`src/rtl/blake2_io_pkg.sv`:
```
// Shared definitions for the BLAKE2b byte-serial I/O interface: command codes,
// sizes, transmit FSM states and the digest-length clamp.
package blake2_io_pkg;

  localparam logic [1:0] CMD_CONF  = 2'd0;
  localparam logic [1:0] CMD_START = 2'd1;
  localparam logic [1:0] CMD_DATA  = 2'd2;
  localparam logic [1:0] CMD_LAST  = 2'd3;

  localparam int unsigned BB = 64;
  localparam int unsigned W  = 64;

  typedef enum logic [1:0] {
    IDLE = 2'd0,
    SEND = 2'd1,
    DONE = 2'd2
  } tx_state_e;

  // A zero or oversized request means "full-length digest".
  function automatic logic [6:0] clamp_len(input logic [7:0] nn, input int unsigned max_len);
    if (nn == 8'd0 || 32'(nn) > max_len) return 7'(max_len);
    return nn[6:0];
  endfunction

endpackage

```
`src/rtl/io_result_shreg.sv`:
```
// Load / shift-by-byte register holding the captured chaining state; the
// low byte is always the next digest byte. Optional parity via IO_RESULT_TX_PARITY_EN.
module io_result_shreg #(
  parameter int unsigned WIDTH = 512
) (
  input  logic             clk,
  input  logic             load_i,
  input  logic             shift_i,
  input  logic [WIDTH-1:0] load_data_i,
`ifdef IO_RESULT_TX_PARITY_EN
  output logic             parity_o,
`endif
  output logic [7:0]       data_o
);

  logic [WIDTH-1:0] shreg;

  always_ff @(posedge clk) begin
    if (load_i)
      shreg <= load_data_i;
    else if (shift_i)
      shreg <= {8'h00, shreg[WIDTH-1:8]};
  end

  assign data_o = shreg[7:0];

`ifdef IO_RESULT_TX_PARITY_EN
  // Parity of the byte that will sit in data_o after this edge.
  logic parity;

  always_ff @(posedge clk) begin
    if (load_i)
      parity <= ^load_data_i[7:0];
    else if (shift_i)
      parity <= ^shreg[15:8];
  end

  assign parity_o = parity;
`endif

endmodule

```
`src/rtl/io_result_tx.sv`:
```
// Transmit side of the hash I/O: captures the final state and streams the
// first nn digest bytes LSB-first. Macro IO_RESULT_TX_PARITY_EN adds parity_o.
module io_result_tx
  import blake2_io_pkg::*;
#(
  parameter int unsigned BB = 64,
  parameter int unsigned W  = 64
) (
  input  logic           clk,
  input  logic           nreset,
  input  logic           hash_finished_i,
  input  logic [8*W-1:0] h_i,
  input  logic [7:0]     nn_i,
  input  logic           ready_i,
  output logic           valid_o,
  output logic [7:0]     data_o,
  output logic           last_o,
  output logic           busy_o,
  output logic           hash_finished_o
`ifdef IO_RESULT_TX_PARITY_EN
  ,
  output logic           parity_o
`endif
);

  tx_state_e  state;
  logic [6:0] remaining;
  logic [6:0] len;
  logic       load;
  logic       xfer;

  assign len  = clamp_len(nn_i, BB);
  assign load = (state == IDLE) && hash_finished_i;
  assign xfer = (state == SEND) && valid_o && ready_i;

`ifdef IO_RESULT_TX_PARITY_EN
  logic byte_parity;

  io_result_shreg #(.WIDTH(8*W)) u_shreg (
    .clk         (clk),
    .load_i      (load),
    .shift_i     (xfer),
    .load_data_i (h_i),
    .parity_o    (byte_parity),
    .data_o      (data_o)
  );

  assign parity_o = valid_o & byte_parity;
`else
  io_result_shreg #(.WIDTH(8*W)) u_shreg (
    .clk         (clk),
    .load_i      (load),
    .shift_i     (xfer),
    .load_data_i (h_i),
    .data_o      (data_o)
  );
`endif

  always_ff @(posedge clk or negedge nreset) begin
    if (!nreset) begin
      state           <= IDLE;
      remaining       <= '0;
      valid_o         <= 1'b0;
      last_o          <= 1'b0;
      busy_o          <= 1'b0;
      hash_finished_o <= 1'b0;
    end else begin
      hash_finished_o <= 1'b0;
      case (state)
        IDLE: begin
          if (hash_finished_i) begin
            remaining <= len;
            valid_o   <= 1'b1;
            busy_o    <= 1'b1;
            last_o    <= (len == 7'd1);
            state     <= SEND;
          end
        end
        SEND: begin
          if (xfer) begin
            remaining <= remaining - 7'd1;
            if (remaining == 7'd1) begin
              valid_o         <= 1'b0;
              busy_o          <= 1'b0;
              last_o          <= 1'b0;
              hash_finished_o <= 1'b1;
              state           <= DONE;
            end else begin
              // last_o is precomputed so it flips together with the next byte.
              last_o <= (remaining == 7'd2);
            end
          end
        end
        DONE:    state <= IDLE;
        default: state <= IDLE;
      endcase
    end
  end

endmodule

```
`config.mk`:
```
export PLATFORM = asap7
export DESIGN_NAME = io_result_tx
export DESIGN_NICKNAME = d
export VERILOG_FILES = /design/src/rtl/blake2_io_pkg.sv /design/src/rtl/io_result_shreg.sv /design/src/rtl/io_result_tx.sv
export SDC_FILE = /design/constraint.sdc
export NUM_CORES = 1
export LEC_CHECK = 0
export BUFFER_PORTS_ARGS = -buffer_cell BUFx4_ASAP7_75t_R
export CAP_MARGIN = 10
export CORE_ASPECT_RATIO = 1.25
export CORE_UTILIZATION = 57
export CORNER = WC
export CTS_CLUSTER_DIAMETER = 10
export DETAILED_ROUTE_END_ITERATION = 7
export PLACE_DENSITY = 0.85
export SLEW_MARGIN = 10
export SYNTH_ARGS = -nofsm -noshare
export SYNTH_HDL_FRONTEND = slang
export SYNTH_SLANG_ARGS = --single-unit
```
`constraint.sdc`:
```
# times in ps, capacitances in fF
create_clock -name clk -period 530 [get_ports clk]
set_input_delay 132.5 -clock clk [delete_from_list [all_inputs] [get_ports clk]]
set_output_delay 132.5 -clock clk [all_outputs]
set_load 1 [all_outputs]
```
`asap7_excerpts/config.mk`:
```
# Excerpt of asap7/config.mk
# The design's config.mk overrides what is set with ?=.
export DONT_USE_CELLS          = *x1p*_ASAP7* *xp*_ASAP7*
export DONT_USE_CELLS          += SDF* ICG*
export IO_PLACER_H             ?= M4
export IO_PLACER_V             ?= M5
export PLACE_DENSITY ?= 0.60
export MIN_ROUTING_LAYER       ?= M2
export MIN_CLK_ROUTING_LAYER   ?= M4
export MAX_ROUTING_LAYER       ?= M7
```
`asap7_excerpts/tech.lef`:
```
# Excerpt of asap7/lef/asap7_tech_1x_201209.lef
LAYER M2
  TYPE ROUTING ;
  DIRECTION HORIZONTAL ;
  WIDTH 0.018 ;
  PITCH 0.045 0.036 ;
END M2
LAYER M3
  TYPE ROUTING ;
  DIRECTION VERTICAL ;
  PITCH 0.036 ;
  WIDTH 0.018 ;
END M3
LAYER M4
  TYPE ROUTING ;
  DIRECTION HORIZONTAL ;
  PITCH 0.048 ;
  WIDTH 0.024 ;
END M4
LAYER M5
  TYPE ROUTING ;
  DIRECTION VERTICAL ;
  PITCH 0.048 ;
  WIDTH 0.024 ;
END M5
LAYER M6
  TYPE ROUTING ;
  DIRECTION HORIZONTAL ;
  PITCH 0.064 ;
  WIDTH 0.032 ;
END M6
LAYER M7
  TYPE ROUTING ;
  DIRECTION VERTICAL ;
  PITCH 0.064 ;
  WIDTH 0.032 ;
  TYPE ROUTING ;
  DIRECTION VERTICAL ;
END M7
# Excerpt of asap7/lef/asap7sc7p5t_28_R_1x_220121a.lef
SITE asap7sc7p5t
  CLASS CORE ;
  SIZE 0.054 BY 0.270 ;
END asap7sc7p5t
```
`asap7_excerpts/setRC.tcl`:
```
# Excerpt of asap7/setRC.tcl
# kohm/um and fF/um, for estimates until the routed wires are extracted.
set_layer_rc -layer M2 -resistance 4.62311E-02 -capacitance 1.84542E-01
set_layer_rc -layer M3 -resistance 3.63251E-02 -capacitance 1.53955E-01
set_layer_rc -layer M4 -resistance 2.03083E-02 -capacitance 1.89434E-01
set_layer_rc -layer M5 -resistance 1.93005E-02 -capacitance 1.71593E-01
set_layer_rc -layer M6 -resistance 1.18619E-02 -capacitance 1.76146E-01
set_layer_rc -layer M7 -resistance 1.25311E-02 -capacitance 1.47030E-01
set_wire_rc -signal -resistance 3.23151E-02 -capacitance 1.73323E-01
set_wire_rc -clock -resistance 5.13971E-02 -capacitance 1.44549E-01
```
`asap7_excerpts/cells.lib`:
```
/* Parts of the Liberty data used for synthesis and timing (excerpt, values as in the source).
   Cells: for some kinds of gate, the type with the most total area after synthesis (run 1). Some
   cells of the worst setup path after layout (run 1) are included. Some of that path's arcs have
   their delay table, with only the index points near the path's slews and loads. The other tables
   are samples, cut to their first index points. Units and nominal conditions, the same in each
   file, are given once. Everything else is left out. */
/* asap7/lib/NLDM/asap7sc7p5t_AO_RVT_SS_nldm_211120.lib.gz */
library (asap7sc7p5t_AO_RVT_SS_nldm_211120) {
  delay_model : table_lookup;
  capacitive_load_unit (1,ff);
  leakage_power_unit : "1pW";
  time_unit : "1ps";
  voltage_unit : "1V";
  nom_temperature : 100;
  nom_voltage : 0.63;
  operating_conditions (PVT_0P63V_100C) {
    process : 1;
    temperature : 100;
    voltage : 0.63;
  }
  power_lut_template (power_template_7x7_x1) {
    variable_1 : input_transition_time;
    variable_2 : total_output_net_capacitance;
  }
  cell (AOI21x1_ASAP7_75t_R) {
    area : 0.11664;
    leakage_power () {
      value : 1808.77;
    }
    pin (Y) {
      direction : output;
      function : "(!A1 * !B) + (!A2 * !B)";
      max_capacitance : 23.04;
      internal_power () {
        related_pin : "B";
        when : "(!A1 * !A2)";
        rise_power (power_template_7x7_x1) {
          index_1 ("5, 10, 20");
          index_2 ("0.36, 0.72");
          values ( \
            "0.200652, 0.203109", \
            "0.197194, 0.198497", \
            "0.193203, 0.194486" \
          );
        }
      }
    }
    pin (A1) {
      direction : input;
      capacitance : 1.02945;
    }
    pin (A2) {
      direction : input;
      capacitance : 0.885352;
    }
    pin (B) {
      direction : input;
      capacitance : 1.06635;
    }
  }
}
/* asap7/lib/NLDM/asap7sc7p5t_INVBUF_RVT_SS_nldm_220122.lib.gz */
library (asap7sc7p5t_INVBUF_RVT_SS_nldm_211120) {
  lu_table_template (delay_template_7x7_x1) {
    variable_1 : input_net_transition;
    variable_2 : total_output_net_capacitance;
  }
  cell (BUFx6f_ASAP7_75t_R) {
    area : 0.1458;
    pin (Y) {
      direction : output;
      function : "A";
      max_capacitance : 184.32;
      timing () {
        related_pin : "A";
        timing_sense : positive_unate;
        timing_type : combinational;
        cell_fall (delay_template_7x7_x1) {
          index_1 ("20, 40, 80, 160, 320");
          index_2 ("23.04, 46.08");
          values ( \
            "47.8333, 66.8814", \
            "54.6717, 73.7153", \
            "65.6246, 84.6795", \
            "80.1976, 99.4632", \
            "99.0524, 118.571" \
          );
        }
      }
    }
    pin (A) {
      direction : input;
      capacitance : 1.11924;
    }
  }
}
/* asap7/lib/NLDM/asap7sc7p5t_SEQ_RVT_SS_nldm_220123.lib */
library (asap7sc7p5t_SEQ_RVT_SS_nldm_220123) {
  lu_table_template (delay_template_7x7) {
    variable_1 : input_net_transition;
    variable_2 : total_output_net_capacitance;
  }
  power_lut_template (passive_power_template_7x1) {
    variable_1 : input_transition_time;
  }
  cell (DFFASRHQNx1_ASAP7_75t_R) {
    area : 0.37908;
    pin (QN) {
      direction : output;
      function : "IQN";
      max_capacitance : 46.08;
      timing () {
        related_pin : "CLK";
        timing_sense : non_unate;
        timing_type : rising_edge;
        cell_fall (delay_template_7x7) {
          index_1 ("10, 20, 40");
          index_2 ("5.76, 11.52");
          values ( \
            "126.286, 158.988", \
            "129.978, 162.66", \
            "136.878, 169.595" \
          );
        }
      }
    }
    pin (CLK) {
      direction : input;
      capacitance : 0.433982;
    }
    pin (D) {
      direction : input;
      capacitance : 0.527811;
    }
    pin (RESETN) {
      direction : input;
      capacitance : 0.704025;
    }
    pin (SETN) {
      direction : input;
      capacitance : 1.02641;
    }
    ff (IQN,IQNN) {
      clear : "!SETN";
      clocked_on : "CLK";
      next_state : "!D";
      preset : "!RESETN";
    }
  }
  cell (DFFHQNx1_ASAP7_75t_R) {
    area : 0.2916;
    leakage_power () {
      value : 3148.24;
    }
    pin (QN) {
      direction : output;
      function : "IQN";
      max_capacitance : 46.08;
    }
    pin (CLK) {
      direction : input;
      capacitance : 0.446638;
      internal_power () {
        when : "(!D * !QN)";
        fall_power (passive_power_template_7x1) {
          index_1 ("5, 10");
          values ( \
            "0.451302, 0.449199" \
          );
        }
      }
    }
    pin (D) {
      direction : input;
      capacitance : 0.524726;
    }
    ff (IQN,IQNN) {
      clocked_on : "CLK";
      next_state : "!D";
    }
  }
}
/* asap7/lib/NLDM/asap7sc7p5t_SIMPLE_RVT_SS_nldm_211120.lib.gz */
library (asap7sc7p5t_SIMPLE_RVT_SS_nldm_211120) {
  lu_table_template (delay_template_7x7_x1) {
    variable_1 : input_net_transition;
    variable_2 : total_output_net_capacitance;
  }
  cell (AND3x1_ASAP7_75t_R) {
    area : 0.08748;
    leakage_power () {
      value : 1507.8;
    }
    pin (Y) {
      direction : output;
      function : "(A * B * C)";
      max_capacitance : 46.08;
      timing () {
        related_pin : "C";
        timing_sense : positive_unate;
        timing_type : combinational;
        cell_fall (delay_template_7x7_x1) {
          index_1 ("80, 160, 320");
          index_2 ("0.72, 1.44");
          values ( \
            "43.0254, 47.39", \
            "54.7418, 59.4017", \
            "69.2285, 74.5931" \
          );
        }
      }
    }
    pin (A) {
      direction : input;
      capacitance : 0.548668;
    }
    pin (B) {
      direction : input;
      capacitance : 0.511133;
    }
    pin (C) {
      direction : input;
      capacitance : 0.510343;
    }
  }
  cell (NOR2x1_ASAP7_75t_R) {
    area : 0.08748;
    leakage_power () {
      value : 1352.53;
    }
    pin (Y) {
      direction : output;
      function : "(!A * !B)";
      max_capacitance : 46.08;
    }
    pin (A) {
      direction : input;
      capacitance : 0.940205;
    }
    pin (B) {
      direction : input;
      capacitance : 0.955654;
    }
  }
  cell (OR4x2_ASAP7_75t_R) {
    area : 0.11664;
    pin (Y) {
      direction : output;
      function : "(A) + (B) + (C) + (D)";
      max_capacitance : 92.16;
      timing () {
        related_pin : "C";
        timing_sense : positive_unate;
        timing_type : combinational;
        cell_fall (delay_template_7x7_x1) {
          index_1 ("80, 160");
          index_2 ("1.44, 2.88, 5.76");
          values ( \
            "82.721, 90.0424, 101.42", \
            "93.3245, 100.982, 112.863" \
          );
        }
      }
    }
    pin (A) {
      direction : input;
      capacitance : 0.552405;
    }
    pin (B) {
      direction : input;
      capacitance : 0.507768;
    }
    pin (C) {
      direction : input;
      capacitance : 0.505396;
    }
    pin (D) {
      direction : input;
      capacitance : 0.523285;
    }
  }
}
```
=== Use of the excerpt's cells after synthesis (run 1) ===
{| class="wikitable"
|+ Instances and area
! library cell !! count !! area of all instances (um^2)
|-
| DFFHQNx1 || 512 || 149.299
|-
| AOI21x1 || 506 || 59.020
|-
| AND3x1 || 509 || 44.527
|-
| NOR2x1 || 505 || 44.177
|-
| DFFASRHQNx1 || 12 || 4.549
|-
| other types (22) || 885 || 84.170
|-
| total || 2929 || 385.743
|}

=== Cell delays on the worst setup path of the routed design (run 1) ===
Loads are pin plus wire capacitance. Wire resistance can move a delay away from a plain table lookup.

* Path type: flip-flop to flip-flop
* Launch clock arrival: 144.8 ps

{| class="wikitable"
|+ Arcs
! library cell !! arc !! edge in and out !! wire delay to the input (ps) !! input slew (ps) !! load capacitance (fF) !! arc delay (ps)
|-
| DFFASRHQNx1 || CLK to QN || rise to fall || 0.0 || 25.7 || 6.64 || 136.4
|-
| OR4x2 || C to Y || fall to fall || 0.9 || 98.2 || 3.42 || 94.6
|-
| BUFx6f || A to Y || fall to fall || 0.2 || 39.8 || 36.73 || 54.9
|-
| BUFx6f || A to Y || fall to fall || 24.1 || 106.1 || 37.97 || 77.2
|-
| AND3x1 || C to Y || fall to fall || 9.9 || 86.4 || 1.28 || 47.3
|-
| AOI21x1 || B to Y || fall to rise || 0.1 || 20.1 || 0.92 || 20.8
|}

* Data arrival time: 611.3 ps
* Required time: 637.9 ps
* Setup slack: 26.6 ps

==> results.yml, run 1 <==
setup_path:
  slowest_stage: "DFFASRHQNx1"
  crit_fanout: 56
  required_ps: 638
  crit_path_start_kind: "flip-flop"
  arrival_ps: 611
  slowest_delay_ps: 136
  worstSetupPathType: "flip-flop to flip-flop"
  cp_top_family: "simple AND/OR/NAND/NOR gates"
  cp_common_cell: "BUFx6f"
  worstSetupEndpointType: "flip-flop"
  crit_chain: "OR4x2 -> BUFx6f -> BUFx6f -> AND3x1 -> AOI21x1"
  path_buf_inv: 2
worst_hold_path:
  hp-class: "primary input to asynchronous set/reset pin"
grt:
  grt_util_m2_pct: 29.3
  grtUsagem4_pct: 4.04
  grt_use_total_pct: 12.5
  grt_first_pass_wirelength_mm: 13.1
  overflow: 0
  grt_pass1_vias: 25800
  grt.busiest_layer: "M2"
  grt_max_degree: 62
  grt_util_m3_pct: 24.4
timing:
  tightestPinTransition_ps: 149
  post-route-period-util_pct: 95.0
  max_freq_mhz: 1990
  setup-tns-final_ps: 0
  relSlewSlack_pct: 53.3
  period_needed_ps: 503
  hold_slack_ps: 12.9
  clock_skew_ps: 18.6
  drv_slew: 0
  rsz0062_at_grt: "no"
  setup_violations: 0
  hold_viol_final: 0
placement:
  portBuffers: 535
  gp_congestion: 0.591
  placedCellCount: 3509
  hpwl_mm: 6.35
clock_tree:
  path_clk_slew_ps: 27
  insertion_delay_ps: 146
  cts_setup_buffers: 0
  numCtsBuffers: 29
  cts_resized: 0
  cts_tree: "done"
  root_buffer: "BUFx8"
  ctsLongestPathBuffers: 3
  htreeDepth: 1
  cts_num_sinks: 524
layout:
  finalNonFillerCells: 3562
  multi_input_area_sq_um: 198
  layout.area.seq_sq_um: 154
  num_antenna_cells: 0
  area_delta_synth_final_pct: 14.0
  drive_gt1_share_pct: 21.5
  finalNetCount: 3851
  fill_cells: 3202
drt:
  drtAntennaViolNets: 0
  wl_per_cell_um: 2.37
  vias_per_cell: 7.70
  drt_iter0_markers: 861
  firstDrtPassIters: 4
  remaining_drc_errors: 0
  via_count: 27400
  wl_mm: 8.45
synth:
  synth.avg_cell_area_sq_um: 0.132
  synth_top_cell_by_area: "DFFHQNx1"
  async_flop_share_pct: 2.29
  synth.distinct_cells: 27
  ys_ff_latch: 524
  synthTopCellsByArea: "DFFHQNx1 (39%), AOI21x1 (15%), AND3x1 (12%)"
  yosys_warnings: 1
  netlist_area_sq_um: 386
  synth_top_cell_area_share_pct: 38.7
  seq_area_frac_synth_pct: 39.9
  synthFlopType: "DFFHQNx1"
  netlist_instances: 2929
floorplan:
  initial_core_util_pct: 57.5
  die_h_um: 31.1
  ioPinCount: 536
  die_w_um: 25.3
  coreArea_sq_um: 671
  dieArea_sq_um: 785
  rows: 107
job:
  max_cap_violations: 0
run_status:
  status: "finished, final reports clean"
power_and_ir_drop:
  powerDensity_nw_per_um2: 10700
  leakage_nw: 5410
  ir_drop_mv: 4.10
synthesized netlist by cell type, drive strengths merged (4+ instances only):
library cell	instances
NAND2	4
AND3	509
INV	34
AO21	506
NOR2	505
AND5	5
AO32	10
DFFHQN	512
DFFASRHQN	12
BUF	296
AOI21	506
AO22	14
through the flow:
step           power, mW  utilization (%)  setup WS (ps)  instance area, sq um
2_1_floorplan       3.97                -            103                   386
3_3_place_gp        4.03             63.7           38.2                   427
3_5_place_dp        4.07             63.7           29.8                   427
4_1_cts             4.72             65.5           35.8                   440
5_1_grt             4.87             65.5           17.5                   440
6_report            4.72             65.5           26.6                   440
metal layers:
metal  vias to the layer above  wire length (um)
M7                           -                 0
M6                           0                 0
M5                           0               388
M4                         312              1030
M3                        1741              4000
M2                       14500              3040
M1                       10900                 -
kinds of logic (layout without fill, tap and decap cells):
| logic type | count (synthesis) | count (layout) | share of synthesized area [%] |
|---|---|---|---|
| buf+inv | 330 | 738 | 8.83 |
| simple gates | 1030 | 1030 | 23.4 |
| compound gates | 1044 | 1044 | 27.8 |
| flops | 524 | 524 | 39.9 |
| other cells | 1 | 12 | 0.0113 |
flip-flops by register name (all words and copies together) (netlist names):
name and count:
remaining 7, busy_o 1, last_o 1, u_shreg.shreg 512, hash_finished_o 1, state 2
layout by cell type (no fill, tap or decap), types with 14 or more instances in the layout:
cell type	netlist	final
AOI21x1	506	506
AND3x1	509	509
BUFx16f	0	26
NOR2x1	505	505
BUFx6f	0	41
BUFx5	0	14
BUFx2	190	39
INVx1	33	33
BUFx3	52	26
BUFx4	0	536
DFFHQNx1	512	512
AO21x1	506	506
worst paths after layout:
path                                    startpoint            endpoint  slack, ps  cells after the start
min in group clk                           ready_i            state[1]         33                      2
worst min register to register  u_shreg.shreg[389]  u_shreg.shreg[381]         84                      2
max in group asynchronous                   nreset        remaining[6]        484                      2
worst max-delay path                      state[0]  u_shreg.shreg[236]         27                      5
worst min-delay path                        nreset        remaining[4]         13                      2
worst max register to register            state[0]  u_shreg.shreg[236]         27                      5
worst reg2reg max path, stage delays in order, from the launching register on:
cell and delay (ps):
DFFASRHQNx1 136, OR4x2 95, BUFx6f 55, BUFx6f 101, AND3x1 57, AOI21x1 21
report_power, final:
part	total [mW]	internal, mW	switching, mW
combinational	2.04	0.941	1.10
sequential	2.00	1.76	0.241
clock	0.668	0.346	0.322
total	4.72	3.05	1.66
cell type report:
class	count	share of cell area, %
tap	214	1.42
multi-input combinational	2074	45.0
clock inverter	8	0.332
sequential	524	35.0
inverter	34	0.342
tie	12	0.119
timing repair buffer	652	15.3
clock buffer	44	2.50
timing repair:
action	in CTS	in global routing
endpoints found under the hold margin	12	0
hold buffers	1	0
endpoints found under the setup margin	0	0
No activity file was read; power rests on OpenSTA's default activity.
==> inputs of run 2 (changes only) <==
- ABC_AREA: unset -> 1
- CORE_UTILIZATION: 57 -> 58
- PLACE_DENSITY: 0.85 -> 0.86
- SYNTH_HIERARCHICAL: unset -> 1
- SYNTH_MINIMUM_KEEP_SIZE: unset -> 0
==> run 2 against run 1 <==
  * Clock power is 1% higher
  * Synthesized cell count rose by 16%
  * Cell count rose by 16%
  * Critical path type unchanged
  * Critical endpoint is now u_shreg/shreg[301]
  * First-iteration DRC count fell by 30%
  * Wire length grew 1.7%
  * Die area up 4.9%
==> results.yml, run 2 <==
clock_tree:
  holdBufCountCts: 1
  htreeDepth: 1
  insertion_delay_ps: 145
  cts_num_sinks: 524
  root_buffer: "BUFx8"
  ctsLongestPathBuffers: 3
  cts_setup_buffers: 0
  cts_tree: "done"
  numCtsBuffers: 28
  cts_resized: 0
  path_clk_slew_ps: 28
power_and_ir_drop:
  switching_share_pct: 34.9
  seq_power_share_pct: 43.8
  comb_power_share_pct: 39.9
  power_switching_mw: 1.46
  ir_drop_mv: 3.65
  powerDensity_nw_per_um2: 8680
  leakage_nw: 6340
  internal_power_mw: 2.71
  power.total_mw: 4.17
  clkPwrFrac_pct: 16.3
drt:
  wl_per_cell_um: 2.09
  drt_iter0_markers: 605
  vias_per_cell: 6.80
  wl_mm: 8.59
  remaining_drc_errors: 0
  firstDrtPassIters: 5
  via_count: 28000
  drtAntennaViolNets: 0
synth:
  synth_top_cell_area_share_pct: 36.1
  synth.distinct_cells: 28
  seq_area_frac_synth_pct: 37.2
  synth_top_cell_by_area: "DFFHQNx1"
  ys_ff_latch: 524
  yosys_warnings: 33
  netlist_area_sq_um: 413
  synthTopCellsByArea: "DFFHQNx1 (36%), OAI21x1 (15%), AOI21x1 (14%)"
  async_flop_share_pct: 2.29
  synth.avg_cell_area_sq_um: 0.121
  synth_most_common_cell: "NAND2x1"
  synth_commonest_cells: "NAND2x1 (525), NOR2x1 (523), INVx1 (519), OAI21x1 (518), DFFHQNx1 (512)"
  netlist_instances: 3412
  synthFlopType: "DFFHQNx1"
grt:
  grt_first_pass_wirelength_mm: 13.5
  grt_pass1_vias: 26500
  grt_max_degree: 59
  overflow: 0
  grt_use_total_pct: 12.5
placement:
  portBuffers: 535
  placedCellCount: 4063
  hpwl_mm: 6.71
  gp_congestion: 0.587
setup_path:
  arrival_ps: 602
  cp_common_cell: "BUFx6f"
  cp_top_family: "buffers and inverters"
  crit_fanout: 49
  worstSetupEndpointType: "flip-flop"
  crit_chain: "INVx3 -> NAND2x1 -> NOR2x2 -> BUFx6f -> BUFx6f -> AOI21x1 -> OAI21x1"
  worstSetupPathType: "flip-flop to flip-flop"
  path_depth: 7
  crit_path_start_kind: "flip-flop"
  reg2reg_from: "busy_o"
  rrSetupSlack_ps: 42
  path_buf_inv: 3
  slowest_stage: "DFFASRHQNx1"
  slowest_delay_ps: 113
  rr_worst_depth: 7
  required_ps: 644
  worstReg2RegEnd: "u_shreg/shreg[301]"
layout:
  largest_register: "u_shreg/shreg"
  area_delta_synth_final_pct: 16.3
  num_antenna_cells: 0
  fin_util_pct: 67.9
  mostFrequentLayoutCells: "BUFx4 (535), NAND2x1 (525), NOR2x1 (523)"
  final_common_cell: "BUFx4"
  drive_gt1_share_pct: 19.4
  finalNetCount: 4398
  largest_register_ffs: 512
  reg_top3: "u_shreg/shreg x512, remaining x7, state x2"
  finalNonFillerCells: 4116
timing:
  tightestPinTransition_ps: 211
  hold_viol_final: 0
  period_needed_ps: 488
  clock_skew_ps: 17.5
  post-route-period-util_pct: 92.0
  relSlewSlack_pct: 34.1
  rsz0062_at_grt: "no"
  drv_slew: 0
  setup-tns-final_ps: 0
  setup_violations: 0
  max_freq_mhz: 2050
floorplan:
  dieArea_sq_um: 824
  initial_core_util_pct: 58.4
  coreArea_sq_um: 707
  die_h_um: 31.8
  rows: 110
  die_w_um: 25.9
  ioPinCount: 536
run_status:
  status: "finished, final reports clean"
job:
  max_cap_violations: 0
worst_hold_path:
  hp-class: "primary input to asynchronous set/reset pin"
## run 2: cell types whose count changed in the layout (fill, tap and decap cells not counted), moves of 13 or more
cell	before	now
AND3x1	509	2
AO21x1	506	10
BUFx2	39	52
OAI21x1	2	518
NAND2x1	3	525
AND2x2	2	31
NOR2x1	505	523
INVx1	33	519
## run 2: worst max-delay path by stage
stage | slack [ps] | start | endpoint
after global placement | 38 | ready_i | u_shreg/shreg[94]
after detailed placement | 37 | hash_finished_i | u_shreg/shreg[497]
after floorplan | 97 | state[1] | u_shreg/shreg[504]
after global routing | 29 | busy_o | u_shreg/shreg[334]
final | 42 | busy_o | u_shreg/shreg[301]
after CTS | 61 | busy_o | u_shreg/shreg[211]
## run 2: area by class of cell
cell class              instances  area [sq um]
tie cells                      12         0.525
fillers                      3573           227
repair buffers                656          67.2
inverters                     524          23.2
clock inverters                 9          1.27
well taps                     220          6.42
flip-flops and latches        524           154
multi-input cells            2128           217
clock buffers                  43          11.2
## run 2: power by group through the flow
stage,Sequential [mW],Clock (mW),Combinational [mW]
after floorplan,1.86,0,1.43
after global placement,1.86,0,1.64
after detailed placement,1.87,0,1.66
after CTS,1.83,0.683,1.67
after global routing,1.84,0.708,1.76
final,1.83,0.678,1.66
## run 2: layer usage
layer  vias up  routed length [um]  GRT usage, %
M4         298                 880          4.06
M7           -                   0             0
M3        1420                4100          24.9
M5           2                 332          2.64
M6           0                   0             0
M1       11400                   -             -
M2       14800                3280          29.3
## run 2: metrics by stage
stage	worst slack [ps]	hold WS, ps	instance area [sq um]
floorplan	97.1	89.4	414
detailed placement	36.6	94.2	468
global placement	37.9	94.7	468
finish	42.4	11.2	480
CTS	60.8	5.63	480
global route	28.6	2.98	480
## run 2: kinds of logic after synthesis
logic type      after synthesis  share of synthesized area (%)
buf+inv                     759                           10.3
xor+xnor                      1                         0.0388
flops                       524                           37.2
compound gates             1032                           29.1
simple gates               1095                           23.4
other cells                   1                         0.0106
==> inputs of run 3 (changes only) <==
--- a/config.mk
+++ b/config.mk
@@ -8,5 +8,4 @@
 export ABC_AREA = 1
 export BUFFER_PORTS_ARGS = -buffer_cell BUFx4_ASAP7_75t_R
-export CAP_MARGIN = 10
 export CORE_ASPECT_RATIO = 1.25
 export CORE_UTILIZATION = 58
==> constraint.sdc (replaced) <==
# times in ps, capacitances in fF
create_clock -name clk -period 530 [get_ports clk]
set_input_delay 79.5 -clock clk [delete_from_list [all_inputs] [get_ports clk]]
set_output_delay 79.5 -clock clk [all_outputs]
set_load 1 [all_outputs]
==> run 3 against run 2 <==
  * Final area rose by 9.9%
  * Worst setup slack got worse by 25 ps
  * Power rose by 3.4%
  * Non-clock buffer count rose by 636
  * Global-route usage rose by 1.9 points
  * Combinational power rose by 7%
  * Count of clock-buffer cells in the layout fell by 2
  * Wire length rose by 19%
  * Critical path depth fell by 1
  * Sequential power barely moved
  * Critical endpoint is now u_shreg/shreg[304]
==> results.yml, run 3 (synthesis gave the netlist of run 2 again) <==
timing:
  drv_slew: 0
  max_freq_mhz: 1950
  period_needed_ps: 513
  clock_skew_ps: 16.5
  hold_viol_final: 0
  relSlewSlack_pct: 15.9
  setup_violations: 0
  post-route-period-util_pct: 96.7
  tightestPinTransition_ps: 269
  setup-tns-final_ps: 0
  rsz0062_at_grt: "no"
drt:
  wl_per_cell_um: 2.16
  via_count: 32400
  firstDrtPassIters: 4
  wl_mm: 10.3
  vias_per_cell: 6.81
  drt_iter0_markers: 701
  drtAntennaViolNets: 0
  remaining_drc_errors: 0
worst_hold_path:
  whs_path_depth: 4
  hold_path_startpoint: "h_i[60]"
  whs_endpoint: "u_shreg/shreg[60]"
  hp-class: "primary input to flip-flop"
setup_path:
  required_ps: 640
  rr_worst_depth: 6
  rrSetupSlack_ps: 17
  slowest_stage: "DFFASRHQNx1"
  slowest_delay_ps: 116
  cp_top_family: "buffers and inverters"
  path_buf_inv: 3
  arrival_ps: 623
  worstSetupPathType: "flip-flop to flip-flop"
  worstReg2RegEnd: "u_shreg/shreg[304]"
  cp_common_cell: "BUFx6f"
  worstSetupEndpointType: "flip-flop"
  crit_path_start_kind: "flip-flop"
  crit_chain: "NAND3x2 -> INVx6 -> BUFx6f -> BUFx6f -> AOI21x1 -> OAI21x1"
  reg2reg_from: "state[1]"
  crit_fanout: 67
layout:
  final_common_cell: "BUFx2"
  area_delta_synth_final_pct: 27.7
  mostFrequentLayoutCells: "BUFx2 (685), BUFx4 (535), NAND2x1 (525)"
  finalNonFillerCells: 4751
  largest_register: "u_shreg/shreg"
  num_antenna_cells: 0
  drive_gt1_share_pct: 30.7
  finalNetCount: 5034
  reg_top3: "u_shreg/shreg x512, remaining x7, state x2"
  fin_util_pct: 74.6
  finalInstanceArea_sq_um: 528
  largest_register_ffs: 512
clock_tree:
  path_clk_slew_ps: 28
  root_buffer: "BUFx8"
  cts_resized: 0
  cts_setup_buffers: 0
  numCtsBuffers: 28
  htreeDepth: 1
  cts_tree: "done"
  cts_num_sinks: 524
  ctsLongestPathBuffers: 3
  insertion_delay_ps: 145
power_and_ir_drop:
  leakage_nw: 6950
  ir_drop_mv: 3.90
  powerDensity_nw_per_um2: 8170
grt:
  grt_max_degree: 68
  grt_first_pass_wirelength_mm: 15.5
  overflow: 0
  grt_use_total_pct: 14.3
  grt_pass1_vias: 30500
placement:
  portBuffers: 535
  gp_congestion: 0.580
  hpwl_mm: 6.63
  place_area_sq_um: 467
  placedCellCount: 4051
floorplan:
  die_h_um: 31.8
  dieArea_sq_um: 824
  initial_core_util_pct: 58.4
  die_w_um: 25.9
  coreArea_sq_um: 707
  ioPinCount: 536
  rows: 110
run_status:
  status: "finished, final reports clean"
job:
  max_cap_violations: 0
-- run 3: cell count changes in the layout (fill, tap and decap cells not counted), sizes merged --
cell,delta
INV,+1
BUF,+634
-- run 3: worst register-to-register path, delay by kind of cell (launching register included) --
family          cells  stage delay, ps
buf+inv             3             198
compound gates      2             122
flops               1             116
simple gates        1              43
-- run 3: worst max path at each step --
stage / from / to / slack (ps) / cells after the start
2_1_floorplan: state[1] / u_shreg/shreg[504] / 97 / 7
3_3_place_gp: state[1] / u_shreg/shreg[0] / 53 / 7
3_5_place_dp: state[1] / u_shreg/shreg[6] / 44 / 7
4_1_cts: state[1] / u_shreg/shreg[287] / 37 / 6
5_1_grt: state[1] / u_shreg/shreg[304] / 6 / 6
6_report: state[1] / u_shreg/shreg[304] / 17 / 6
-- run 3: area by class of cell --
class,instances,area [sq um]
inverter,524,23.2
clock buffer,41,11.8
tap,220,6.42
timing repair buffer,1292,114
multi-input combinational,2128,217
sequential,524,154
tie,12,0.525
clock inverter,10,1.43
fill,2868,180
-- run 3: layer usage --
metal / up-vias / global-route usage, % / wire length (um)
M3: 2092 / 30.7 / 5290
M1: 12700 / - / -
M5: 6 / 3.54 / 450
M2: 17200 / 31.8 / 3460
M4: 384 / 3.51 / 1060
M7: - / 0.109 / 4
M6: 2 / 0 / 0
-- run 3: power by group --
| group | total (mW) | leakage [nW] | switching, mW | internal (mW) |
|---|---|---|---|---|
| Sequential | 1.84 | 1420 | 0.120 | 1.71 |
| Clock | 0.710 | 273 | 0.330 | 0.380 |
| Combinational | 1.77 | 5260 | 1.06 | 0.698 |
-- run 3: what timing repair did --
item / in CTS / in global routing
hold buffers: 583 / 66
endpoints found under the hold margin: 516 / 66
endpoints found under the setup margin: 0 / 0
-- run 3: through the flow --
| stage | hold WS [ps] | power, mW | setup WS [ps] |
|---|---|---|---|
| finish | 4.23 | 4.31 | 17.2 |
| global route | -0.326 | 4.45 | 6.06 |
| CTS | 0.000791 | 4.27 | 37.1 |
| detailed placement | 89.3 | 3.53 | 44.4 |
| global placement | 89.2 | 3.51 | 53.5 |
| floorplan | 51.3 | 3.28 | 97.1 |
